**config.mk**
```make
export PLATFORM = asap7
export DESIGN_NAME = fp16_add_seq
export DESIGN_NICKNAME = d
export VERILOG_FILES = /design/src/rtl/fp16_add_seq.sv
export SDC_FILE = /design/constraint.sdc
export NUM_CORES = 1
export LEC_CHECK = 0
export ABC_AREA = 0
export BUFFER_PORTS_ARGS = -buffer_cell BUFx3_ASAP7_75t_R
export CORE_MARGIN = 1.2
export CORE_UTILIZATION = 60
export CORNER = BC
export DETAILED_ROUTE_END_ITERATION = 7
export GPL_TIMING_DRIVEN = 0
export PLACE_DENSITY = 0.85
export REMOVE_ABC_BUFFERS = 1
export SLEW_MARGIN = 15
export SYNTH_ARGS = -nofsm -noshare
export SYNTH_HDL_FRONTEND = slang
export SYNTH_SLANG_ARGS = --single-unit
```
**constraint.sdc**
```tcl
# times in ps, capacitances in fF
create_clock -name clk -period 935 [get_ports clk]
set_clock_uncertainty 20 [all_clocks]
set_input_delay 140.25 -clock clk [delete_from_list [all_inputs] [get_ports clk]]
set_output_delay 140.25 -clock clk [all_outputs]
set_load 3 [all_outputs]
```
**src/rtl/fp16_add_seq.sv**
```systemverilog
// fp16_add_seq: multi-cycle IEEE-754 half-precision adder/subtractor.
//
// One operand pair is accepted, then walked through ALIGN, CALC, NORM
// (one shift per cycle) and ROUND before the result is presented. Denormal
// operands are flushed to zero. NaN and inf - inf produce CANON_NAN.
//
// Handshakes: a transfer happens on a rising edge where valid and ready are
// both high. in_ready is high only in IDLE, so in_valid is ignored while
// busy. out_valid is held, with out_result stable, until out_ready is seen;
// out_ready is ignored while out_valid is low.
//
// Ports:
//   clk, rst            rising-edge clock, asynchronous active-high reset
//   in_valid/in_ready   operand handshake
//   in_a, in_b          operands {sign, exp[4:0], frac[9:0]}
//   in_sub              1 = A - B, 0 = A + B
//   out_valid/out_ready result handshake
//   out_result          half-precision result
//   busy                high in every state except IDLE
module fp16_add_seq #(
    parameter logic [15:0] CANON_NAN = 16'h7E00,
    parameter int          NORM_MAX  = 11
) (
    input  logic        clk,
    input  logic        rst,
    input  logic        in_valid,
    output logic        in_ready,
    input  logic [15:0] in_a,
    input  logic [15:0] in_b,
    input  logic        in_sub,
    output logic        out_valid,
    input  logic        out_ready,
    output logic [15:0] out_result,
    output logic        busy
);

    typedef enum logic [2:0] {
        S_IDLE, S_ALIGN, S_CALC, S_NORM, S_ROUND, S_DONE
    } state_t;

    state_t      state, state_nxt;
    logic [15:0] a_q, a_nxt, b_q, b_nxt, result_q, result_nxt;
    logic        sub_q, sub_nxt, sign_q, sign_nxt, op_sub_q, op_sub_nxt;
    logic [5:0]  exp_q, exp_nxt;      // one spare bit to catch overflow to 31+
    logic [10:0] large_q, large_nxt;
    logic [13:0] small_q, small_nxt;
    logic [14:0] cal_q, cal_nxt;
    logic [3:0]  cnt_q, cnt_nxt;

    // ---------------- ALIGN datapath ----------------
    logic        sa, sb, a_nan, b_nan, a_inf, b_inf, swap;
    logic [4:0]  ea, eb, l_exp, s_exp, diff;
    logic [9:0]  fa, fb, l_frac, s_frac;
    logic [13:0] s_src, small_al;
    logic [27:0] s_ext;

    assign sa    = a_q[15];
    assign sb    = b_q[15] ^ sub_q;
    assign ea    = a_q[14:10];
    assign eb    = b_q[14:10];
    // Flush-to-zero: a zero exponent discards the fraction entirely.
    assign fa    = (ea == 5'd0) ? 10'd0 : a_q[9:0];
    assign fb    = (eb == 5'd0) ? 10'd0 : b_q[9:0];
    assign a_nan = (ea == 5'h1F) && (a_q[9:0] != 10'd0);
    assign b_nan = (eb == 5'h1F) && (b_q[9:0] != 10'd0);
    assign a_inf = (ea == 5'h1F) && (a_q[9:0] == 10'd0);
    assign b_inf = (eb == 5'h1F) && (b_q[9:0] == 10'd0);
    assign swap  = {eb, fb} > {ea, fa};
    assign l_exp  = swap ? eb : ea;
    assign l_frac = swap ? fb : fa;
    assign s_exp  = swap ? ea : eb;
    assign s_frac = swap ? fa : fb;
    assign diff   = l_exp - s_exp;
    assign s_src  = {s_exp != 5'd0, s_frac, 3'b000};
    // Shift into a double-width window so the lost bits can be ORed as sticky.
    assign s_ext  = {s_src, 14'd0} >> diff;
    assign small_al = (diff >= 5'd14) ? {13'd0, |s_src}
                                      : (s_ext[27:14] | {13'd0, |s_ext[13:0]});

    // ---------------- CALC / NORM / ROUND datapath ----------------
    logic [14:0] cal_sum, cal_r, cal_l;
    logic [10:0] mant;
    logic [11:0] mant_sum;
    logic        rnd_inc;
    logic [5:0]  rnd_exp;
    logic [10:0] rnd_mant;

    assign cal_sum = op_sub_q ? ({1'b0, large_q, 3'b000} - {1'b0, small_q})
                              : ({1'b0, large_q, 3'b000} + {1'b0, small_q});
    // Right shift keeps the dropped bit alive in the sticky position.
    assign cal_r    = {1'b0, cal_q[14:1]} | {14'd0, cal_q[0]};
    assign cal_l    = {cal_q[13:0], 1'b0};
    assign mant     = cal_q[13:3];
    assign rnd_inc  = cal_q[2] & (cal_q[1] | cal_q[0] | cal_q[3]);
    assign mant_sum = {1'b0, mant} + {11'd0, rnd_inc};
    assign rnd_exp  = exp_q + {5'd0, mant_sum[11]};
    assign rnd_mant = mant_sum[11] ? 11'h400 : mant_sum[10:0];

    // ---------------- FSM: next state and datapath updates ----------------
    always_comb begin
        state_nxt  = state;
        a_nxt      = a_q;
        b_nxt      = b_q;
        sub_nxt    = sub_q;
        sign_nxt   = sign_q;
        op_sub_nxt = op_sub_q;
        exp_nxt    = exp_q;
        large_nxt  = large_q;
        small_nxt  = small_q;
        cal_nxt    = cal_q;
        cnt_nxt    = cnt_q;
        result_nxt = result_q;
        case (state)
            S_IDLE: begin
                if (in_valid) begin
                    a_nxt     = in_a;
                    b_nxt     = in_b;
                    sub_nxt   = in_sub;
                    state_nxt = S_ALIGN;
                end
            end
            S_ALIGN: begin
                if (a_nan || b_nan || (a_inf && b_inf && (sa != sb))) begin
                    result_nxt = CANON_NAN;
                    state_nxt  = S_DONE;
                end else if (a_inf) begin
                    result_nxt = {sa, 5'h1F, 10'd0};
                    state_nxt  = S_DONE;
                end else if (b_inf) begin
                    result_nxt = {sb, 5'h1F, 10'd0};
                    state_nxt  = S_DONE;
                end else begin
                    sign_nxt   = swap ? sb : sa;
                    op_sub_nxt = (sa != sb);
                    exp_nxt    = {1'b0, l_exp};
                    large_nxt  = {l_exp != 5'd0, l_frac};
                    small_nxt  = small_al;
                    state_nxt  = S_CALC;
                end
            end
            S_CALC: begin
                cnt_nxt = 4'd0;
                if (cal_sum == 15'd0) begin
                    // Exact cancellation gives +0; only -0 + -0 stays negative.
                    result_nxt = (!op_sub_q && sign_q) ? 16'h8000 : 16'h0000;
                    state_nxt  = S_DONE;
                end else begin
                    cal_nxt   = cal_sum;
                    state_nxt = S_NORM;
                end
            end
            S_NORM: begin
                if (cal_q[14]) begin
                    cal_nxt   = cal_r;
                    exp_nxt   = exp_q + 6'd1;
                    state_nxt = S_ROUND;
                end else if (cal_q[13]) begin
                    state_nxt = S_ROUND;
                end else begin
                    cal_nxt = cal_l;
                    exp_nxt = exp_q - 6'd1;
                    cnt_nxt = cnt_q + 4'd1;
                    if (exp_q == 6'd1) begin
                        // Would go denormal: flush to signed zero.
                        result_nxt = {sign_q, 15'd0};
                        state_nxt  = S_DONE;
                    end else if (cal_q[12]) begin
                        // This shift normalises; move on without a check cycle.
                        state_nxt = S_ROUND;
                    end else if (int'(cnt_q) + 1 >= NORM_MAX) begin
                        result_nxt = {sign_q, 15'd0};
                        state_nxt  = S_DONE;
                    end
                end
            end
            S_ROUND: begin
                if (rnd_exp >= 6'd31) result_nxt = {sign_q, 5'h1F, 10'd0};
                else                  result_nxt = {sign_q, rnd_exp[4:0], rnd_mant[9:0]};
                state_nxt = S_DONE;
            end
            S_DONE: begin
                if (out_ready) state_nxt = S_IDLE;
            end
            default: state_nxt = S_IDLE;
        endcase
    end

    always_ff @(posedge clk or posedge rst) begin
        if (rst) begin
            state    <= S_IDLE;
            a_q      <= 16'd0;
            b_q      <= 16'd0;
            sub_q    <= 1'b0;
            sign_q   <= 1'b0;
            op_sub_q <= 1'b0;
            exp_q    <= 6'd0;
            large_q  <= 11'd0;
            small_q  <= 14'd0;
            cal_q    <= 15'd0;
            cnt_q    <= 4'd0;
            result_q <= 16'd0;
        end else begin
            state    <= state_nxt;
            a_q      <= a_nxt;
            b_q      <= b_nxt;
            sub_q    <= sub_nxt;
            sign_q   <= sign_nxt;
            op_sub_q <= op_sub_nxt;
            exp_q    <= exp_nxt;
            large_q  <= large_nxt;
            small_q  <= small_nxt;
            cal_q    <= cal_nxt;
            cnt_q    <= cnt_nxt;
            result_q <= result_nxt;
        end
    end

    assign in_ready   = (state == S_IDLE);
    assign busy       = (state != S_IDLE);
    assign out_valid  = (state == S_DONE);
    assign out_result = result_q;

endmodule

```
==> results of run 1 <==
layout make-up:
type	count	area, um^2
Clock inverter	6	1.050
Timing Repair Buffer	57	5.453
Sequential cell	104	39.42
Clock buffer	10	1.094
Multi-Input combinational cell	735	79.32
Tie cell	104	4.549
Tap cell	106	3.091
Fill cell	1095	70.64
Inverter	109	4.797
final timing paths:
path,startpoint,slack [ps],endpoint,depth (start not counted)
worst max-delay path,a_q[12],260,small_q[0],13
worst max register to register,a_q[12],260,small_q[0],13
worst min register to register,cal_q[0],22,cal_q[0],1
worst min-delay path,cal_q[0],22,cal_q[0],1
min in group asynchronous,rst,73,exp_q[4],2
max in group asynchronous,rst,757,large_q[1],3
flip-flops by register name, indices dropped and copies added, names as in the netlist:
register    count
a_q            16
b_q            16
out_result     16
cal_q          15
small_q        14
large_q        11
exp_q           6
cnt_q           4
state           3
op_sub_q        1
sign_q          1
sub_q           1
metrics by stage:
| step | hold WS (ps) | setup WS [ps] | std cells |
|---|---|---|---|
| after floorplan | 18.13 | 340.3 | 1052 |
| after global placement | 19.29 | 276.8 | 1213 |
| after detailed placement | 20.94 | 277.5 | 1215 |
| after CTS | 21.46 | 270.8 | 1231 |
| after global routing | 22.63 | 239.7 | 1231 |
| final | 21.77 | 260.2 | 1231 |
cell usage after synthesis, types with 2 or more instances:
cell           n
AO221x1       10
NAND2x1       75
BUFx2         62
AO32x1        23
AOI221x1       3
AO21x1       107
AND4x1        17
AND3x1        34
OR5x1          8
DFFASRHQNx1  104
NOR2x1        19
OR2x2         30
AOI21x1       28
AND2x2        35
OR3x2          2
NOR3x1         3
XNOR2x2       32
BUFx3          9
INVx1        109
OA221x2        3
OA31x2         6
BUFx4f         2
OA21x2        72
AND5x1         3
OA211x2       29
AO211x2        2
XOR2x2        17
OR3x1         84
OR4x1          9
OA22x2         4
MAJx2         15
AO22x1        17
NAND3x1        5
OA222x2        2
AOI22x1        9
OAI21x1       15
AOI211x1      12
critical path: stages, from the launching register on:
cell         delay (ps)
DFFASRHQNx1          76
AND5x1               90
OA211x2              62
OR5x1                41
OAI21x1              16
AOI211x1             35
AOI21x1              66
NAND2x1              92
OR3x1                39
AND4x1               21
AND2x2               18
OR5x1                25
OR5x1                32
AO221x1              20
routing by layer:
metal	track usage	vias to the layer above	wire length (um)	share of wire
M7	0	-	0	0
M6	0	0	5	0.0020
M5	0.01679	2	39	0.016
M4	0.02026	50	280	0.11
M3	0.2294	618	1316	0.53
M2	0.2484	5379	859	0.34
M1	-	3719	-	-
logic make-up after synthesis:
logic type,after synthesis,synth area share
AOI/OAI and AO/OA,344,0.3036
and+or+nand+nor,326,0.2325
buffers and inverters,183,0.08089
DFF,104,0.3051
xor gates and xnor gates,49,0.06081
adders and majority gates,16,0.01681
other,1,0.0003384
==> flow_summary.ini, run 1 <==
[cts]
cts_tree = built
insertion_delay_ps = 53
cts.repair.resized = 0
h-tree-depth = 3
clk_pin_slew_worst_paths_ps = 28
ctsRootBufferMaster = BUFx4
postCtsSetupBuffers = 0
cts_sinks = 104
cts_max_path_buffers = 2
cts_hold_buf = 0
cts_buffers = 9

[final_layout]
syn_to_final_growth_pct = 7.378
final_cell_mix = 108 x INVx1, 107 x AO21x1, 104 x DFFASRHQNx1, 104 x TIEHIx1, 84 x OR3x1
drive_above_1_share = 0.2898
layout_commonest_cell = INVx1
antenna_cells = 0
utilization = 0.6627
nets = 1158
final_area_um2 = 138.8

[placed_design]
gp_congestion = 0.6140
io_buffers = 55
dpl_cell_area_um2 = 136.6
dpl.hpwl_um = 1908

[global_route]
grt_pass1_vias = 8825
grt_pass1_wl_um = 4153
grt_overflow_total = 0
gr-usage-all-layers = 0.1064
grt_max_degree = 47

[die]
rows = 53
die_w_um = 17.08
num_io_pins = 56
fp.dieH_um = 17.08
start_util = 0.6171
core_area_um2 = 209.4
die_area_um2 = 291.6

[synth]
synth_largest_area_cell = DFFASRHQNx1
syn_avg_cell_area_um2 = 0.1263
seq_area_frac_synth = 0.3051
synth_seq_cells = 104
syn-cell-area_um2 = 129.2
ys.flop_type = DFFASRHQNx1
yosys.area.top_type_share = 0.3051
ys_top_cells_by_area = DFFASRHQNx1 31%, AO21x1 7.2%, OA21x2 5.7%
async_reset_ff_frac = 1.000
synthCells = 1023
synthDistinctLibCells = 44
yosysWarnings = 1

[routing]
wirelength_um = 2501
drc = 0
vias = 9768
wl_per_cell_um = 2.032
dr.first_iter.drc_count = 266
viasPerCell = 7.935
antenna_left = 0
first_pass_iters = 6

[timing]
setup-violations-final = 0
drv_slew = 0
fmax_mhz = 1482
tns_ps = 0
fin_crit_ps = 674.8
tightest_slew_ps = 256.8
period_share = 0.7217
grt_setup_unrepaired = no
max-slew-margin-rel = 0.1976
hold_viol_final = 0

[worst_setup_path]
critPathLaunchType = flop
crit_path_end_kind = flop
crit_type = reg2reg
cp_max_fo = 30
crit_required_ps = 962
arrival_ps = 702

[run]
maxCapViolations = 0

[hold_path]
min_path_type = reg2reg

[outcome]
status = finished clean
Power of run 1 is not shown: default switching activity piles up to over one toggle a cycle in this logic, so the estimate is an artifact.
==> run 2: changes to the inputs <==
==> constraint.sdc (replaced) <==
# times in ps, capacitances in fF
create_clock -name clk -period 645 [get_ports clk]
set_clock_uncertainty 20 [all_clocks]
set_input_delay 96.75 -clock clk [delete_from_list [all_inputs] [get_ports clk]]
set_output_delay 96.75 -clock clk [all_outputs]
set_load 3 [all_outputs]
==> flow_summary.ini, run 2 (synthesis gave the netlist of run 1 again) <==
[final_layout]
final_cell_mix = 108 x INVx1, 107 x AO21x1, 104 x DFFASRHQNx1, 104 x TIEHIx1, 84 x OR3x1
stdcell_count = 1231
antenna_cells = 0
nets = 1158
syn_to_final_growth_pct = 7.559
drive_above_1_share = 0.2916
layout_commonest_cell = INVx1
fillers = 1092

[cts]
insertion_delay_ps = 54
cts_buffers = 9
postCtsSetupBuffers = 0
cts_tree = built
ctsRootBufferMaster = BUFx4
h-tree-depth = 3
clk_pin_slew_worst_paths_ps = 29
cts_hold_buf = 0
cts_max_path_buffers = 2
cts_sinks = 104

[run]
maxCapViolations = 0

[placed_design]
placed_cells = 1215
io_buffers = 55
gp_congestion = 0.6140
dpl.hpwl_um = 1908

[routing]
wl_m3_um = 1323
wirelength_um = 2503
drc = 0
first_pass_iters = 4
routed-wl-m4_um = 275
wirelength_m2_um = 866
vias = 9763
wl_per_cell_um = 2.033
antenna_left = 0
dr.first_iter.drc_count = 246
viasPerCell = 7.931

[timing]
drv_slew = 0
max-slew-margin-rel = 0.1990
hold_viol_final = 0
fin_crit_ps = 605.0
fmax_mhz = 1653
setup-violations-final = 0
period_share = 0.9381
tightest_slew_ps = 256.3
grt_setup_unrepaired = no

[die]
fp.dieH_um = 17.08
num_io_pins = 56
core_area_um2 = 209.4
rows = 53
die_area_um2 = 291.6
start_util = 0.6171
die_w_um = 17.08

[worst_setup_path]
critPathLaunchType = flop
cp_max_fo = 30
crit_path_end_kind = flop
arrival_ps = 632
crit_type = reg2reg
crit_required_ps = 672

[global_route]
grt_pass1_vias = 8827
grt_overflow_total = 0
gr-usage-all-layers = 0.1064
grt_pass1_wl_um = 4151
grt_max_degree = 47

[hold_path]
min_path_type = reg2reg

[outcome]
status = finished clean
==> run 2: cell types whose count changed in the layout (fill, tap and decap cells not counted) <==
cell     delta
NAND2x2     +1
AND5x2      +1
NAND2x1     -1
AND5x1      -1
==> run 2: worst paths after layout <==
path	start	end	slack, ps	cells after the start
max in group asynchronous	rst	large_q[1]	509	3
min in group asynchronous	rst	exp_q[4]	28	2
worst min register to register	cal_q[0]	cal_q[0]	22	1
worst max register to register	a_q[12]	small_q[0]	40	13
worst min-delay path	cal_q[0]	cal_q[0]	22	1
worst max-delay path	a_q[12]	small_q[0]	40	13
==> run 2: per-stage QoR <==
stage | hold slack [ps] | setup TNS [ps] | area (um^2) | setup WS (ps) | util
2_1_floorplan | 18.13 | 0 | 128.1 | 50.27 | -
3_3_place_gp | 19.29 | -66.66 | 136.0 | -13.22 | 0.6492
3_5_place_dp | 20.94 | -67.28 | 136.6 | -12.47 | 0.6524
4_1_cts | 21.46 | 0 | 138.8 | 15.14 | 0.6630
5_1_grt | 22.63 | 0 | 139.0 | 27.22 | 0.6638
6_report | 21.65 | 0 | 139.0 | 39.96 | 0.6638
==> run 2: layout make-up <==
class / instances / area, um^2 / share of cell area
multi-input cells: 735 / 79.55 / 0.5723
flip-flops and latches: 104 / 39.42 / 0.2836
repair buffers: 57 / 5.453 / 0.03923
inverters: 109 / 4.797 / 0.03451
tie cells: 104 / 4.549 / 0.03272
well taps: 106 / 3.091 / 0.02224
clock buffers: 10 / 1.094 / 0.007867
clock inverters: 6 / 1.050 / 0.007552
==> run 2: worst max-delay path, stage by stage (launching register included) <==
cell         delay (ps)
DFFASRHQNx1          77
AND5x2               63
OA211x2              48
OR5x1                41
OAI21x1              16
AOI211x1             35
AOI21x1              69
NAND2x2              61
OR3x1                34
AND4x1               21
AND2x2               18
OR5x1                25
OR5x1                33
AO221x1              20
==> run 2: timing repair <==
item,4_1_cts,5_1_grt
pin swaps,0,0
gates resized for setup,1,1
gates cloned,0,0
setup endpoints to repair,10,6
==> run 2: layer usage <==
metal	share of wire	vias up	track usage
M7	0	-	0
M6	0	0	0
M5	0.015	0	0.01679
M4	0.11	49	0.02026
M3	0.53	614	0.2293
M2	0.35	5381	0.2486
M1	-	3719	-
Power of run 2 is left out for the same reason.
==> run 3: changes to the inputs <==
--- a/config.mk
+++ b/config.mk
@@ -12,7 +12,7 @@
 export CORNER = BC
 export DETAILED_ROUTE_END_ITERATION = 7
 export GPL_TIMING_DRIVEN = 0
-export PLACE_DENSITY = 0.85
+export PLACE_DENSITY = 0.92
 export REMOVE_ABC_BUFFERS = 1
 export SLEW_MARGIN = 15
 export SYNTH_ARGS = -nofsm -noshare
==> flow_summary.ini, run 3 (synthesis gave the netlist of run 1 again) <==
[final_layout]
antenna_cells = 0
drive_above_1_share = 0.2916
stdcell_count = 1231
nets = 1158
layout_commonest_cell = INVx1
fillers = 1014
utilization = 0.6657
final_area_um2 = 139.4
syn_to_final_growth_pct = 7.875
final_cell_mix = 108 x INVx1, 107 x AO21x1, 104 x DFFASRHQNx1, 104 x TIEHIx1, 84 x OR3x1

[timing]
hold_viol_final = 0
max-slew-margin-rel = 0.2031
setup-violations-final = 0
period_share = 0.9541
grt_setup_unrepaired = no
fin_crit_ps = 615.4
fmax_mhz = 1625
drv_slew = 0
tightest_slew_ps = 255.0

[cts]
ctsRootBufferMaster = BUFx4
insertion_delay_ps = 54
cts_tree = built
clk_pin_slew_worst_paths_ps = 30
h-tree-depth = 3
cts_sinks = 104
cts_max_path_buffers = 2
cts_buffers = 9
cts_hold_buf = 0

[die]
num_io_pins = 56
core_area_um2 = 209.4
start_util = 0.6171
rows = 53
die_w_um = 17.08
die_area_um2 = 291.6
fp.dieH_um = 17.08

[placed_design]
io_buffers = 55
dpl_cell_area_um2 = 136.6
placed_cells = 1215
gp_congestion = 0.6042
dpl.hpwl_um = 1885

[global_route]
grt_overflow_total = 0
gr-usage-all-layers = 0.1061
grt_max_degree = 46
grt_pass1_wl_um = 4145
grt_pass1_vias = 8798

[routing]
vias = 9808
wirelength_um = 2498
first_pass_iters = 4
wl_per_cell_um = 2.029
drc = 0
antenna_left = 0
dr.first_iter.drc_count = 325
viasPerCell = 7.968

[worst_setup_path]
crit_required_ps = 671
cp_num_buf_inv = 0
rr_worst_depth = 13
r2r_slack_ps = 30
reg2reg_from = b_q[14]
arrival_ps = 642
crit_path_end_kind = flop
crit_type = reg2reg
crit_path_top_delay_cell = AOI21x1
cp_top_family = simple AND/OR/NAND/NOR gates
critPathLaunchType = flop
cp_slowest_stage_delay_ps = 70
reg2reg_to = small_q[0]
cpMostUsedCell = OR5x1
cp_max_fo = 45
cp_cell_sequence = AND5x2 -> OA221x2 -> OR5x1 -> OAI21x1 -> AOI211x1 -> AOI21x1 -> NAND2x2 -> OR3x1 -> AND4x1 -> AND2x2 -> OR5x1 -> OR5x1 -> AO221x1

[hold_path]
hp-start = cal_q[0]
hold_path_end = cal_q[0]
holdPathStages = 1
min_path_type = reg2reg

[run]
maxCapViolations = 0

[outcome]
status = finished clean
==> run 3: cell types whose count changed in the layout (fill, tap and decap cells not counted), sizes merged <==
cell / delta
BUF: -1
CKINVDC: +2
INV: -1
==> run 3: final cells by class <==
type | count | area, um^2 | area share
multi-input combinational | 735 | 79.55 | 0.5706
sequential | 104 | 39.42 | 0.2828
timing repair buffer | 57 | 5.453 | 0.03911
inverter | 109 | 4.797 | 0.03441
tie | 104 | 4.549 | 0.03263
tap | 106 | 3.091 | 0.02217
clock inverter | 7 | 1.633 | 0.01171
clock buffer | 9 | 0.9185 | 0.006589
==> run 3: how the worst max path moves through the flow <==
stage,startpoint,to,slack (ps),depth (start not counted)
after global placement,a_q[12],small_q[0],-7,13
after floorplan,a_q[12],small_q[7],50,12
after CTS,a_q[12],small_q[0],11,13
after global routing,b_q[14],small_q[0],19,13
final,b_q[14],small_q[0],30,13
after detailed placement,a_q[12],small_q[0],-15,13
==> run 3: timing repair <==
item	4_1_cts	5_1_grt
endpoints found under the setup margin	10	6
setup buffers	0	0
pin swaps	0	0
gates resized for setup	1	1
==> run 3: per-stage QoR <==
stage	worst slack (ps)	setup TNS, ps	hold slack [ps]
after detailed placement	-14.73	-66.14	20.80
final	29.61	0	21.98
after floorplan	50.27	0	18.13
after global placement	-7.397	-28.72	19.32
after global routing	19.16	0	22.82
after CTS	10.96	0	21.45
==> run 3: per-layer routing <==
layer	global-route usage	wire length, um	vias up
M7	0	0	-
M6	0	0	0
M5	0.01919	49	0
M4	0.02148	283	54
M3	0.2291	1317	672
M2	0.2440	847	5363
M1	-	-	3719
Power of run 3 is left out for the same reason.
